**config.mk**
```make
export PLATFORM = asap7
export DESIGN_NAME = q_episode_sched
export DESIGN_NICKNAME = d
export VERILOG_FILES = /design/src/rtl/q_learn_pkg.sv /design/src/rtl/q_sched_watchdog.sv /design/src/rtl/q_episode_sched.sv
export SDC_FILE = /design/constraint.sdc
export NUM_CORES = 1
export LEC_CHECK = 0
export BUFFER_PORTS_ARGS = -buffer_cell BUFx2_ASAP7_75t_R
export CORE_ASPECT_RATIO = 0.7
export CORE_MARGIN = 1
export CORE_UTILIZATION = 45
export CORNER = BC
export CTS_BUF_LIST = BUFx8_ASAP7_75t_R BUFx16f_ASAP7_75t_R
export CTS_CLUSTER_SIZE = 40
export DETAILED_ROUTE_END_ITERATION = 8
export HOLD_SLACK_MARGIN = 8.0
export PLACE_DENSITY = 0.76
export RECOVER_POWER = 50
export SLEW_MARGIN = 30
export SYNTH_ARGS = -nofsm -noshare
export SYNTH_HDL_FRONTEND = slang
export SYNTH_SLANG_ARGS = --single-unit
```
**constraint.sdc**
```tcl
# times in ps, capacitances in fF
create_clock -name clk -period 320 [get_ports clk]
set_clock_uncertainty 20 [all_clocks]
set_input_delay 32 -clock clk [delete_from_list [all_inputs] [get_ports clk]]
set_output_delay 32 -clock clk [all_outputs]
set_load 1 [all_outputs]
```
**src/rtl/q_learn_pkg.sv**
```systemverilog
// Shared types and constants for the Q-learning maze scheduler.
package q_learn_pkg;

  localparam int STATE_W     = 6;
  localparam int NUM_STATES  = 37;
  localparam int NUM_ACTIONS = 4;
  // Wait cycles allowed for a datapath unit before the watchdog trips
  localparam int WD_LIMIT    = 255;

  typedef logic [STATE_W-1:0] maze_state_t;

  typedef enum logic [2:0] {
    IDLE      = 3'd0,
    WAIT_INIT = 3'd1,
    MAXQ      = 3'd2,
    UPDATE    = 3'd3,
    TRIAL     = 3'd4,
    CHECK     = 3'd5,
    DONE      = 3'd6
  } sched_state_t;

endpackage

```
**src/rtl/q_sched_watchdog.sv**
```systemverilog
// Wait-cycle counter for the scheduler handshakes. expire is raised on the
// WD_LIMIT-th enabled cycle after the last clear, unless clear is active.
module q_sched_watchdog
  import q_learn_pkg::*;
(
  input  logic clk,
  input  logic rst,
  input  logic clear,
  input  logic enable,
  output logic expire
);

  logic [7:0] cnt_reg;

  // Count enabled cycles since the last clear, holding at all-ones
  always_ff @(posedge clk) begin
    if (rst || clear) begin
      cnt_reg <= 8'd0;
    end else if (enable && (cnt_reg != 8'hFF)) begin
      cnt_reg <= cnt_reg + 8'd1;
    end
  end

  assign expire = enable && !clear && (cnt_reg == 8'(WD_LIMIT - 1));

endmodule

```
**src/rtl/q_episode_sched.sv**
```systemverilog
// Episode/step sequencer for the Q-learning maze engine. Drives the max-Q,
// Q-update and trial-move units through one-cycle go pulses and tracks the
// episode and step counters.
// Optional feature: define Q_SCHED_WATCHDOG_EN to bound every unit wait and
// report a sticky err on timeout; otherwise waits are unbounded and err is 0.
module q_episode_sched
  import q_learn_pkg::*;
#(
  parameter int N_EPISODES = 11,
  parameter int MAX_STEPS  = 64
) (
  input  logic               clk,
  input  logic               rst,
  input  logic               start,
  input  logic               init_done,
  input  logic [STATE_W-1:0] start_state,
  input  logic [STATE_W-1:0] target_state,
  output logic               maxq_go,
  output logic               update_go,
  output logic               trial_go,
  input  logic               maxq_done,
  input  logic               update_done,
  input  logic               trial_done,
  input  logic [STATE_W-1:0] trial_next,
  output logic [STATE_W-1:0] cur_state,
  output logic [7:0]         episode,
  output logic [7:0]         step,
  output logic               busy,
  output logic               learn_done,
  output logic               err
);

  if (N_EPISODES < 1 || N_EPISODES > 255 || MAX_STEPS < 1 || MAX_STEPS > 255) begin : g_bad_params
    $error("q_episode_sched: N_EPISODES and MAX_STEPS must be in 1..255");
  end

  localparam logic [8:0] N_EP_LIM  = 9'(N_EPISODES);
  localparam logic [8:0] STEP_LIM  = 9'(MAX_STEPS);

  sched_state_t state_reg;
  maze_state_t  cur_state_reg;
  maze_state_t  next_reg;
  logic [7:0]   episode_reg;
  logic [7:0]   step_reg;
  logic         maxq_go_reg;
  logic         update_go_reg;
  logic         trial_go_reg;
  logic         busy_reg;
  logic         learn_done_reg;

  logic         target_hit;
  logic         step_cap;
  logic         last_episode;
  logic [7:0]   episode_inc;
  logic [7:0]   step_inc;

  assign target_hit   = (next_reg == target_state);
  assign step_cap     = (({1'b0, step_reg} + 9'd1) == STEP_LIM);
  assign last_episode = (({1'b0, episode_reg} + 9'd1) == N_EP_LIM);
  assign episode_inc  = (episode_reg == 8'hFF) ? episode_reg : episode_reg + 8'd1;
  assign step_inc     = (step_reg == 8'hFF) ? step_reg : step_reg + 8'd1;

`ifdef Q_SCHED_WATCHDOG_EN
  logic wd_expire;
  logic in_wait;
  logic err_reg;

  assign in_wait = (state_reg == MAXQ) || (state_reg == UPDATE) || (state_reg == TRIAL);

  // Restart the count on every go pulse so each unit gets its own budget
  q_sched_watchdog u_watchdog (
    .clk    (clk),
    .rst    (rst),
    .clear  (!in_wait || maxq_go_reg || update_go_reg || trial_go_reg),
    .enable (in_wait),
    .expire (wd_expire)
  );

  assign err = err_reg;
`else
  assign err = 1'b0;
`endif

  // Main scheduler FSM; go pulses are asserted for the entry cycle only and a
  // done is honoured only in its own state after that entry cycle.
  always_ff @(posedge clk) begin
    if (rst) begin
      state_reg      <= IDLE;
      cur_state_reg  <= '0;
      next_reg       <= '0;
      episode_reg    <= 8'd0;
      step_reg       <= 8'd0;
      maxq_go_reg    <= 1'b0;
      update_go_reg  <= 1'b0;
      trial_go_reg   <= 1'b0;
      busy_reg       <= 1'b0;
      learn_done_reg <= 1'b0;
`ifdef Q_SCHED_WATCHDOG_EN
      err_reg        <= 1'b0;
`endif
    end else begin
      maxq_go_reg   <= 1'b0;
      update_go_reg <= 1'b0;
      trial_go_reg  <= 1'b0;
      case (state_reg)
        IDLE: begin
          if (start) begin
            state_reg <= WAIT_INIT;
            busy_reg  <= 1'b1;
          end
        end
        WAIT_INIT: begin
          if (init_done) begin
            state_reg     <= MAXQ;
            maxq_go_reg   <= 1'b1;
            cur_state_reg <= start_state;
            episode_reg   <= 8'd0;
            step_reg      <= 8'd0;
          end
        end
        MAXQ: begin
          if (maxq_done && !maxq_go_reg) begin
            state_reg     <= UPDATE;
            update_go_reg <= 1'b1;
          end
`ifdef Q_SCHED_WATCHDOG_EN
          else if (wd_expire) begin
            state_reg      <= DONE;
            busy_reg       <= 1'b0;
            learn_done_reg <= 1'b1;
            err_reg        <= 1'b1;
          end
`endif
        end
        UPDATE: begin
          if (update_done && !update_go_reg) begin
            state_reg    <= TRIAL;
            trial_go_reg <= 1'b1;
          end
`ifdef Q_SCHED_WATCHDOG_EN
          else if (wd_expire) begin
            state_reg      <= DONE;
            busy_reg       <= 1'b0;
            learn_done_reg <= 1'b1;
            err_reg        <= 1'b1;
          end
`endif
        end
        TRIAL: begin
          if (trial_done && !trial_go_reg) begin
            state_reg <= CHECK;
            next_reg  <= trial_next;
          end
`ifdef Q_SCHED_WATCHDOG_EN
          else if (wd_expire) begin
            state_reg      <= DONE;
            busy_reg       <= 1'b0;
            learn_done_reg <= 1'b1;
            err_reg        <= 1'b1;
          end
`endif
        end
        CHECK: begin
          // Target hit and step cap together still count as one episode end
          if (target_hit || step_cap) begin
            episode_reg   <= episode_inc;
            step_reg      <= 8'd0;
            cur_state_reg <= start_state;
            if (last_episode) begin
              state_reg      <= DONE;
              busy_reg       <= 1'b0;
              learn_done_reg <= 1'b1;
            end else begin
              state_reg   <= MAXQ;
              maxq_go_reg <= 1'b1;
            end
          end else begin
            cur_state_reg <= next_reg;
            step_reg      <= step_inc;
            state_reg     <= MAXQ;
            maxq_go_reg   <= 1'b1;
          end
        end
        DONE: begin
          if (start) begin
            state_reg      <= WAIT_INIT;
            busy_reg       <= 1'b1;
            learn_done_reg <= 1'b0;
`ifdef Q_SCHED_WATCHDOG_EN
            err_reg        <= 1'b0;
`endif
          end
        end
        default: begin
          state_reg <= IDLE;
          busy_reg  <= 1'b0;
        end
      endcase
    end
  end

  assign maxq_go    = maxq_go_reg;
  assign update_go  = update_go_reg;
  assign trial_go   = trial_go_reg;
  assign cur_state  = cur_state_reg;
  assign episode    = episode_reg;
  assign step       = step_reg;
  assign busy       = busy_reg;
  assign learn_done = learn_done_reg;

endmodule

```
; Yosys cells after proc, flatten, opt, wreduce, memory -nomap -nowiden
; Cells that the tools add are included.
[word_totals]
latchBits = 0
mem_count = 0
ff_bits = 36
ramBits = 0
wordCells = 91
output_inout_bits = 28
romBits = 0
inputBits = 25
[classes]
n_reduce_logical = 21
order_cmp = 0
mux = 32
div = 0
add_sub_neg = 4
n_shift = 0
eq_ne = 21
n_mul = 0
bitwise = 3
[op_table]
columns = op, n
row1 = 8-bit 2-to-1 mux, 5
row2 = 8-bit one-hot mux with 2 select lines, 2
row3 = 3-bit 2-to-1 mux, 7
row4 = "8-bit by 1-bit adder with 9-bit output, second input constant", 2
row5 = 3-bit one-hot mux with 6 select lines, 1
row6 = "8-bit by 1-bit adder with 8-bit output, second input constant", 2
row7 = "8-bit == test, second input constant", 2
row8 = "2-bit inequality test, second input constant", 8
row9 = 6-bit 2-to-1 mux, 2
row10 = 6-bit one-hot mux with 2 select lines, 1
row11 = 4-bit AND reduction, 3
row12 = 1-bit 2-to-1 mux, 11
row13 = "3-bit == test, second input constant", 3
row14 = "9-bit by 4-bit == test with 1-bit output, second input constant", 1
row15 = "9-bit by 7-bit == test with 1-bit output, second input constant", 1
row16 = "3-bit by 2-bit == test with 1-bit output, second input constant", 2
row17 = 6-bit == test, 1
row18 = 2-bit OR reduction, 3
row19 = 5-bit AND reduction, 1
row20 = 1-bit one-hot mux with 2 select lines, 2
row21 = 2-bit AND reduction, 2
row22 = 2-bit nonzero test, 2
row23 = 4-bit OR reduction, 1
row24 = "3-bit by 1-bit == test with 1-bit output, second input constant", 1
row25 = 9 further kinds, 15

; Depth between registers and ports, before layout
; Gate-level depths: netlist (run 1).
[logic_depth]
depth_word = 5
depth_mapped = 9
depth_no_buf = 6

; Least setup slack after synthesis (run 1)
; No wires, ideal clock.
[synth_timing]
kind = reg2reg
from = register step_reg[0], in the netlist step[0]
to = register episode_reg[0], in the netlist episode[0]
setup_ps = 14.9
t_required_ps = 285.1
path_buffers = 2
arrival_time_ps = 196.4
synth_period_minus_slack_ps = 231.3
slack_ps = 88.7
path_stages_with_launch = 9
path_cell_list = DFFHQNx1 > BUFx6f > NOR2x1 > AND5x2 > AO221x2 > BUFx6f > AND4x1 > AO21x1 > AND2x4
[synth_between]
elab_chain_cells = 5
[synth_lines]
columns = element, line
row1 = from (decl), q_episode_sched.sv:44  ; logic [7:0] step_reg;
row2 = from (signal assigned), q_episode_sched.sv:179  ; step_reg <= step_inc;
row3 = 8-bit by 1-bit adder with 9-bit output, q_episode_sched.sv:58  ; assign step_cap = (({1'b0, step_reg} + 9'd1) == STEP_LIM);
row4 = 9-bit by 7-bit == test with 1-bit output, q_episode_sched.sv:58
row5 = 1-bit logical OR, q_episode_sched.sv:165  ; if (target_hit || step_cap) begin
row6 = 2-bit inequality test (no line), --
row7 = 4-bit AND reduction (no line), --
row8 = to (signal assigned), q_episode_sched.sv:166  ; episode_reg <= episode_inc;
row9 = to (decl), q_episode_sched.sv:43  ; logic [7:0] episode_reg;
; Every way passes these cells.
; A chain may end at the register's enable or synchronous reset.

; Worst setup path in the final report (run 1)
[layout_timing]
from = register state_reg[2]
to = register episode_reg[6], in the netlist episode[6]
[layout_between]
elab_chain_cells = 3
elab_cells_between_ends = 8
classes_between = eq/ne (5) / mux (1) / reduce/logical (2)
[layout_lines]
columns = element, line
row1 = from (decl), q_episode_sched.sv:40  ; sched_state_t state_reg;
row2 = from (signal assigned), q_episode_sched.sv:88  ; state_reg <= IDLE;
row3 = from (signal assigned), q_episode_sched.sv:108  ; state_reg <= WAIT_INIT;
row4 = from (signal assigned), q_episode_sched.sv:114  ; state_reg <= MAXQ;
row5 = 3-bit == test / 3-bit by 1-bit == test with 1-bit output (equally long branches), q_episode_sched.sv:105  ; case (state_reg)
row6 = 2-bit inequality test (no line) / 2-bit nonzero test (equally long branches), --
row7 = 4-bit AND reduction (no line), --
; Parallel ways exist; a longest one is shown, timed or not.

==> run_results.csv, run 1 <==
group,metric,value,unit
route,vias,2483,
hold_path,hp-class,"in2reg",
clock_tree,clk_latency,37,ps
critical_path,critPathKind,"reg2reg",
critical_path,r2r-start,"state_reg[2]",
critical_path,worstPathRequired,323,ps
critical_path,reg2reg_depth,6,
power_and_ir_drop,p_comb_frac,0.390,
floorplan,die_x,12.0,um
critical_path,r2r_end,"episode[6]",
grt,grt_pass1_wl,993,um
sta,max_freq,3800,MHz
power_and_ir_drop,p_int,415,uW
synth,synthCells,252,
route,drcViolationCount,0,
sta,rsz0062_at_grt,"false",
final_layout,drive_gt1_frac,0.405,
clock_tree,cts.repair.resized,0,
floorplan,start_util,0.470,
sta,fin_crit_sh,0.822,
sta,slew_viol_final,0,
clock_tree,cts_buffers,5,
sta,worst_pin_slew,99.1,ps
route,dr_wl_m3,262,um
clock_tree,post-cts-setup-buffer-count,0,
sta,fin_crit,263,ps
synth,ys_warn_count,1,
critical_path,worstPathArrival,267,ps
route,firstDrtPassIters,4,
floorplan,dieArea,109,um^2
floorplan,rows,25,
clock_tree,clockBufferDepth,2,
hold_path,hold_path_startpoint,"start_state[0]",
power_and_ir_drop,total_power,645,uW
route,wire_per_inst,1.68,um
route,routed_wl,614,um
route,drt_iter0_markers,83,
place,io_buffers,51,
grt,gr-total-overflow,0,
clock_tree,cts_tree,"done",
clock_tree,clk_pin_slew_worst_paths,12,ps
sta,final-setup-viol-count,0,
clock_tree,htreeDepth,2,
power_and_ir_drop,p_sw,230,uW
grt,busiest_layer,"M2",
synth,ys_types,36,
clock_tree,cts.sinks,36,
place,dp.cells,337,
power_and_ir_drop,sequentialPowerShare,0.393,
synth,synth.area.top_cells,"DFFHQNx1, OA211x2, NAND2x1",
clock_tree,cts_hold_buf,21,
place,dp_worst_setup_slack,56.2,ps
final_layout,final_core_util,0.564,
power_and_ir_drop,p_leak,22.7,nW
place,place_congestion,0.511,
route,viasPerCell,6.78,
route,wl_m2,264,um
grt,grt_max_degree,25,
floorplan,num_io_pins,53,
final_layout,nNetsFinal,340,
sta,hold_viol,0,
synth,ys_async_sr_fraction,0,
clock_tree,cts_root_buf,"BUFx8",
critical_path,rrSetupSlack,57,ps
sta,setup_slack,56.8,ps
grt,gr-usage-m2,0.163,
synth,synthesis.nets,277,
floorplan,fp.dieH,9.02,um
place,hpwl,459,um
sta,fin_tns_setup,0,ps
power_and_ir_drop,clock_power_share,0.217,
critical_path,path_max_fanout,18,
synth,ys.flop_type,"DFFHQNx1",
critical_path,crit_path_end_kind,"register",
critical_path,worstPathCellList,"INVx1, OA211x2, OA21x2, NAND2x2, OR5x1, AOI21x1",
grt,grt_usage,0.0706,
run,drv_cap,0,
floorplan,core_area,67.4,um^2
grt,grtUsagem4,0.0355,
synth,synth_area,31.7,um^2
route,wl_m4,63,um
status,run_status,"finished clean",
final_layout,diodes,0,
critical_path,cpPeakStageDelay,67,ps
power_and_ir_drop,netSwitchingFraction,0.357,
critical_path,start_kind,"register",
critical_path,crit_path_top_delay_cell,"DFFHQNx1",
power_and_ir_drop,max-vdd-ir-drop,4380,uV
final_layout,instances_no_fill,366,
grt,grtUsagem3,0.121,
synth,synth_top_area_frac,0.331,
synth,synth_seq_cells,36,
final_layout,fill_cells,342,
grt,grt_pass1_vias,2228,
final_layout,areaGrowthSynthToFinish,20.0,%
power_and_ir_drop,powerDensity,17000,nW/um^2
synth,synth.largest_area_cell,"DFFHQNx1",
synth,avgSynthCellArea,0.126,um^2
hold_path,holdPathEnd,"cur_state[0]",
route,ant_nets,0,
synth,ys_seq_area_frac,0.331,
hold_path,hold_path_depth,4,
sta,relSlewSlack,0.690,
layout make-up:
type / instances / area [um^2] / area share
Multi-Input combinational cell: 161 / 17.9 / 0.470
Sequential cell: 36 / 10.5 / 0.276
Timing Repair Buffer: 74 / 5.42 / 0.143
Inverter: 36 / 1.63 / 0.0429
Tap cell: 50 / 1.46 / 0.0383
Clock buffer: 5 / 0.875 / 0.0230
Clock inverter: 3 / 0.219 / 0.00575
Tie cell: 1 / 0.0437 / 0.00115
metal layers:
metal  part of all wire  vias up
M7                    0        -
M6                    0        0
M5                0.037        0
M4                 0.10       29
M3                 0.43      144
M2                 0.43     1306
M1                    -     1004
how the worst max path moves through the flow:
stage,start,to,slack (ps),cells after the start
final,state_reg[2],episode[6],57,6
after global routing,state_reg[2],episode[6],48,6
after CTS,state_reg[2],episode[6],56,6
after detailed placement,state_reg[2],episode[1],56,6
after global placement,state_reg[2],episode[1],60,6
after floorplan,step[0],episode[0],89,8
stage by stage:
step,instance area (um^2),hold slack (ps)
detailed placement,35.4,20.5
finish,38.0,9.04
floorplan,31.7,12.7
CTS,38.0,8.68
global route,38.0,8.53
global placement,35.4,20.6
logic make-up after synthesis:
logic type,Yosys count,synth area share
XOR/XNOR,7,0.0354
flip-flops,36,0.331
AO/OA/AOI/OAI,71,0.270
buffers and inverters,54,0.103
AND/OR/NAND/NOR,83,0.258
other,1,0.00138
power by group through the flow:
stage          registers, mW  logic, mW  clock network [mW]
2_1_floorplan          0.242      0.237                   0
3_3_place_gp           0.258      0.243                   0
3_5_place_dp           0.259      0.246                   0
4_1_cts                0.253      0.252               0.141
5_1_grt                0.255      0.265               0.147
6_report               0.253      0.252               0.140
synth_stat cells, drive strengths merged, types with 2 or more instances:
cell    count
OA211      18
BUF        18
AO21       20
AOI211     11
OR3        10
AND3        3
AOI21       8
AO221       3
OR5         4
AND2        9
OAI22       3
DFFHQN     36
OR4        10
NAND2      24
NOR2        9
XOR2        6
OA21        5
OR2         3
INV        36
AND4        7
AND5        2
layout by cell type (no fill, tap or decap), drive strengths merged, types with 2 or more instances in the layout:
| cell type | instances |
|---|---|
| AND2 | 9 |
| AND3 | 3 |
| AND4 | 7 |
| AND5 | 2 |
| AO21 | 20 |
| AO221 | 3 |
| AOI21 | 8 |
| AOI211 | 11 |
| BUF | 79 |
| DFFHQN | 36 |
| INV | 39 |
| NAND2 | 24 |
| NOR2 | 9 |
| OA21 | 5 |
| OA211 | 18 |
| OAI22 | 3 |
| OR2 | 3 |
| OR3 | 10 |
| OR4 | 10 |
| OR5 | 4 |
| XOR2 | 6 |
critical path: cells and delay by family (launching register included):
| family | cells | cell delay [ps] |
|---|---|---|
| compound gates | 3 | 79 |
| flops | 1 | 67 |
| simple gates | 2 | 51 |
| buf+inv | 1 | 29 |
No activity file was read; power rests on OpenSTA's default activity.
==> inputs of run 2 (changes only) <==
- ABC_AREA: unset -> 1
- PLACE_DENSITY: 0.76 -> 0.75
- clock period: 320 -> 249 ps (I/O delays scaled with it)
==> run 2 against run 1 <==
Net effect:
- critical path depth increased by 1
- synthesized cell count is 20% higher
- sequential cell count did not move
- global-route usage up 0.78 points
- sequential power increased by 33%
- clock power is 49% higher
- hold slack improved by 0.67 ps
- total power increased by 60%
- largest cell class unchanged
- setup slack got worse by 42 ps
- cell count up 25%
- register-to-register slack worse by 42 ps
- count of clock-buffer cells in the layout grew 2
==> run_results.csv, run 2 <==
group,metric,value,unit
status,run_status,"finished clean",
route,drcViolationCount,0,
clock_tree,cts_root_buf,"BUFx8",
power_and_ir_drop,p_leak,29.4,nW
synth,ys.flop_type,"DFFHQNx1",
hold_path,hp-class,"in2reg",
sta,slew_viol_final,0,
clock_tree,post-cts-setup-buffer-count,0,
clock_tree,cts_buffers,5,
floorplan,num_io_pins,53,
synth,ys_warn_count,1,
clock_tree,cts.sinks,36,
synth,synth_top_area_frac,0.289,
final_layout,diodes,0,
grt,gr-total-overflow,0,
synth,synthesis.nets,327,
synth,synth.largest_area_cell,"DFFHQNx1",
place,dp_worst_setup_slack,16.9,ps
final_layout,areaGrowthSynthToFinish,26.3,%
floorplan,fp.dieH,9.52,um
floorplan,die_x,12.7,um
synth,avgSynthCellArea,0.120,um^2
sta,fin_tns_setup,0,ps
floorplan,core_area,77.9,um^2
route,wire_per_inst,1.59,um
critical_path,critPathKind,"reg2reg",
sta,max_freq,4280,MHz
grt,grt_pass1_vias,2742,
critical_path,worstPathRequired,255,ps
route,drt_iter0_markers,63,
clock_tree,clk_latency,36,ps
critical_path,crit_path_end_kind,"register",
synth,synth.most_common_cell,"INVx1",
clock_tree,htreeDepth,2,
final_layout,nNetsFinal,428,
clock_tree,clockBufferDepth,2,
route,firstDrtPassIters,3,
route,viasPerCell,6.04,
sta,fin_crit_sh,0.939,
floorplan,dieArea,121,um^2
clock_tree,cts_tree,"done",
floorplan,start_util,0.467,
power_and_ir_drop,max-vdd-ir-drop,7950,uV
critical_path,worstPathArrival,239,ps
grt,grt_usage,0.0784,
place,place_congestion,0.549,
route,ant_nets,0,
sta,relSlewSlack,0.816,
route,routed_wl,727,um
clock_tree,clk_pin_slew_worst_paths,13,ps
sta,hold_viol,0,
final_layout,fill_cells,403,
final_layout,seqCellArea,10.5,um^2
sta,fin_crit,234,ps
final_layout,final_common_cell,"BUFx2",
sta,rsz0062_at_grt,"false",
route,vias,2768,
sta,final-setup-viol-count,0,
sta,setup_slack,15.2,ps
floorplan,rows,27,
critical_path,start_kind,"register",
synth,ys_async_sr_fraction,0,
synth,netlist_top_cells_count,"INVx1, AOI21x1, DFFHQNx1",
run,drv_cap,0,
grt,grt_pass1_wl,1.23,mm
synth,synth_seq_cells,36,
place,hpwl,579,um
place,io_buffers,51,
synth,ys_types,32,
sta,worst_pin_slew,58.9,ps
synth,synth_area,36.4,um^2
critical_path,path_max_fanout,9,
final_layout,multi_input_area,22.5,um^2
final_layout,final_cell_mix,"BUFx2, INVx1, AOI21x1, DFFHQNx1, NOR2x1",
synth,ys_seq_area_frac,0.289,
final_layout,drive_gt1_frac,0.413,
power_and_ir_drop,powerDensity,22400,nW/um^2
synth,synth.area.top_cells,"DFFHQNx1, AOI21x1, NOR2x1",
clock_tree,cts.repair.resized,0,
grt,grt_max_degree,17,
synth,synthCells,302,
-- run 2: cells by family after synthesis --
logic type,Yosys count,synth area share
xor+xnor,10,0.0441
other cells,1,0.00120
flops,36,0.289
simple gates,119,0.343
buf+inv,58,0.0930
compound gates,78,0.230
-- run 2: where the power goes --
part / internal (mW) / leakage (nW) / total [mW] / switching, mW
Clock: 0.129 / 1.11 / 0.208 / 0.0797
Combinational: 0.215 / 22.4 / 0.485 / 0.270
Sequential: 0.293 / 5.90 / 0.336 / 0.0425
Total: 0.636 / 29.4 / 1.03 / 0.392
-- run 2: area by class of cell --
| type | count | area share |
|---|---|---|
| clock buffers | 7 | 0.0266 |
| multi-input cells | 207 | 0.489 |
| clock inverters | 1 | 0.00159 |
| inverters | 47 | 0.0492 |
| flip-flops and latches | 36 | 0.228 |
| well taps | 54 | 0.0343 |
| tie cells | 1 | 0.000952 |
| repair buffers | 105 | 0.170 |
-- run 2: repair_timing --
item / in CTS / in global routing
hold endpoints to repair: 25 / 0
hold buffers: 39 / 0
setup endpoints to repair: 0 / 0
-- run 2: worst max-delay path: stages (launching register included) --
cell and delay, ps:
DFFHQNx1 53, INVx1 20, AND3x1 39, INVx2 25
OAI21x1 14, BUFx3 24, NAND3x1 11, AOI21x1 10
-- run 2: metrics by stage --
step	hold slack [ps]	utilization	std cells	total power [mW]	cell area, um^2
3_5_place_dp	19.3	0.537	411	0.814	41.9
6_report	9.71	0.590	458	1.03	46.0
2_1_floorplan	5.57	-	302	0.727	36.4
4_1_cts	8.26	0.591	458	1.04	46.0
3_3_place_gp	19.0	0.537	411	0.810	41.9
5_1_grt	9.03	0.590	458	1.06	46.0
-- run 2: layer usage --
| metal | up-vias | wire length [um] | GRT usage |
|---|---|---|---|
| M3 | 156 | 330 | 0.147 |
| M4 | 33 | 69 | 0.0268 |
| M7 | - | 0 | 0 |
| M2 | 1412 | 298 | 0.184 |
| M1 | 1167 | - | - |
| M6 | 0 | 0 | 0 |
| M5 | 0 | 29 | 0.0235 |
-- run 2: worst paths after layout --
kind,end,slack (ps),startpoint,cells after the start
hold / removal,cur_state[0],10,start_state[0],5
hold reg to reg,step[3],21,step[3],1
setup reg to reg,step[5],15,state_reg[0],7
setup / recovery,step[5],15,state_reg[0],7
==> inputs of run 3 (changes only) <==
- CORE_UTILIZATION: 45 -> 61
- MAX_ROUTING_LAYER: unset -> M5
- PLACE_DENSITY: 0.75 -> 0.94
- clock period: 249 -> 270 ps (I/O delays scaled with it)
==> run 3 against run 2 <==
Net effect:
- sequential power is 6.2% lower
- utilization up 19 points
- global-route usage increased by 6.9 points
- sequential cell count did not move
- critical endpoint is now learn_done
- largest cell class unchanged
==> run_results.csv, run 3 (synthesis results as in run 2) <==
group,metric,value,unit
clock_tree,clk_latency,37,ps
place,io_buffers,51,
clock_tree,cts_root_buf,"BUFx8",
critical_path,worstPathArrival,268,ps
route,drt_iter0_markers,18,
hold_path,hp-class,"in2reg",
floorplan,rows,23,
critical_path,crit_top_cell,"BUFx2",
hold_path,hold_path_depth,4,
floorplan,dieArea,95.0,um^2
route,vias,2846,
floorplan,core_area,57.0,um^2
route,drcViolationCount,0,
sta,final-setup-viol-count,0,
final_layout,final_cell_mix,"BUFx2, INVx1, AOI21x1, DFFHQNx1, NOR2x1",
floorplan,num_io_pins,53,
clock_tree,cts.sinks,36,
final_layout,diodes,0,
clock_tree,cts_tree,"done",
power_and_ir_drop,p_leak,28.2,nW
critical_path,crit_path_top_delay_cell,"DFFHQNx1",
run,drv_cap,0,
grt,gr-total-overflow,0,
power_and_ir_drop,max-vdd-ir-drop,8360,uV
clock_tree,cts_buffers,5,
sta,fin_crit_sh,0.954,
critical_path,worstPathCellList,"INVx1, AND3x1, INVx2, BUFx2, NOR2x1, NAND2x1, AOI21x1, BUFx2",
final_layout,multi_input_area,22.5,um^2
sta,slew_viol_final,0,
sta,worst_hold_slack,8.92,ps
floorplan,fp.dieH,8.46,um
critical_path,crit_path_end_kind,"register",
place,hpwl,569,um
clock_tree,clockBufferDepth,2,
power_and_ir_drop,powerDensity,20400,nW/um^2
critical_path,worstPathRequired,281,ps
grt,grt_max_degree,22,
route,routed_wl,793,um
clock_tree,cts.repair.resized,0,
route,ant_nets,0,
sta,rsz0062_at_grt,"false",
critical_path,cpPeakStageDelay,51,ps
final_layout,drive_gt1_frac,0.384,
final_layout,areaGrowthSynthToFinish,21.5,%
sta,max_freq,3880,MHz
clock_tree,clk_pin_slew_worst_paths,12,ps
clock_tree,htreeDepth,2,
sta,worst_pin_slew,88.4,ps
grt,grt_pass1_wl,1.31,mm
sta,fin_tns_setup,0,ps
route,viasPerCell,6.56,
final_layout,nNetsFinal,413,
grt,grt_usage,0.147,
floorplan,start_util,0.638,
clock_tree,post-cts-setup-buffer-count,0,
status,run_status,"finished clean",
route,wire_per_inst,1.83,um
final_layout,final_common_cell,"BUFx2",
grt,grt_pass1_vias,2799,
critical_path,critPathKind,"reg2reg",
route,firstDrtPassIters,4,
final_layout,seqCellArea,10.5,um^2
sta,fin_crit,258,ps
critical_path,reg2reg_depth,8,
final_layout,fill_cells,261,
floorplan,die_x,11.2,um
critical_path,start_kind,"register",
sta,hold_viol,0,
sta,relSlewSlack,0.724,
place,place_congestion,0.606,
critical_path,path_max_fanout,8,
## run 3: path summary, 6_finish.rpt
kind                  from     endpoint  slack (ps)
max           state_reg[2]   learn_done          12
min          trial_next[0]  next_reg[0]           9
max reg2reg   state_reg[2]   learn_done          12
min reg2reg        step[3]      step[3]          20
## run 3: area by class of cell
class                   instances  area share
clock buffers                   5      0.0198
flip-flops and latches         36       0.237
clock inverters                 2     0.00231
tie cells                       1    0.000989
inverters                      47      0.0508
multi-input cells             207       0.508
well taps                      46      0.0303
repair buffers                 90       0.150
## run 3: what timing repair did
| action | in CTS | in global routing |
|---|---|---|
| setup endpoints to repair | 0 | 0 |
| hold buffers | 30 | 0 |
| endpoints found under the hold margin | 27 | 0 |
## run 3: worst max-delay path: cells and delay by family, from the launching register on
kind,cells,cell delay (ps)
buf+inv,4,88
flops,1,51
simple gates,3,77
compound gates,1,11
## run 3: metrics by stage
stage	util	cell area, um^2	setup WS [ps]	total power, mW	instances
2_1_floorplan	-	36.4	39.6	0.670	302
3_3_place_gp	0.721	41.1	24.1	0.729	397
3_5_place_dp	0.721	41.1	18.6	0.736	397
4_1_cts	0.777	44.3	19.2	0.900	434
5_1_grt	0.775	44.2	5.61	0.928	434
6_report	0.775	44.2	12.4	0.903	434
## run 3: routing by layer
layer | vias to the layer above | wire, um | global-route usage
M7 | - | 0 | -
M6 | 0 | 0 | -
M5 | 0 | 32 | 0.0338
M4 | 41 | 83 | 0.0396
M3 | 184 | 394 | 0.237
M2 | 1485 | 283 | 0.237
M1 | 1136 | - | -
## run 3: power by group
part	switching [mW]	total (mW)	internal [mW]
clock network	0.0719	0.158	0.0859
registers	0.0443	0.315	0.270
logic	0.245	0.430	0.185
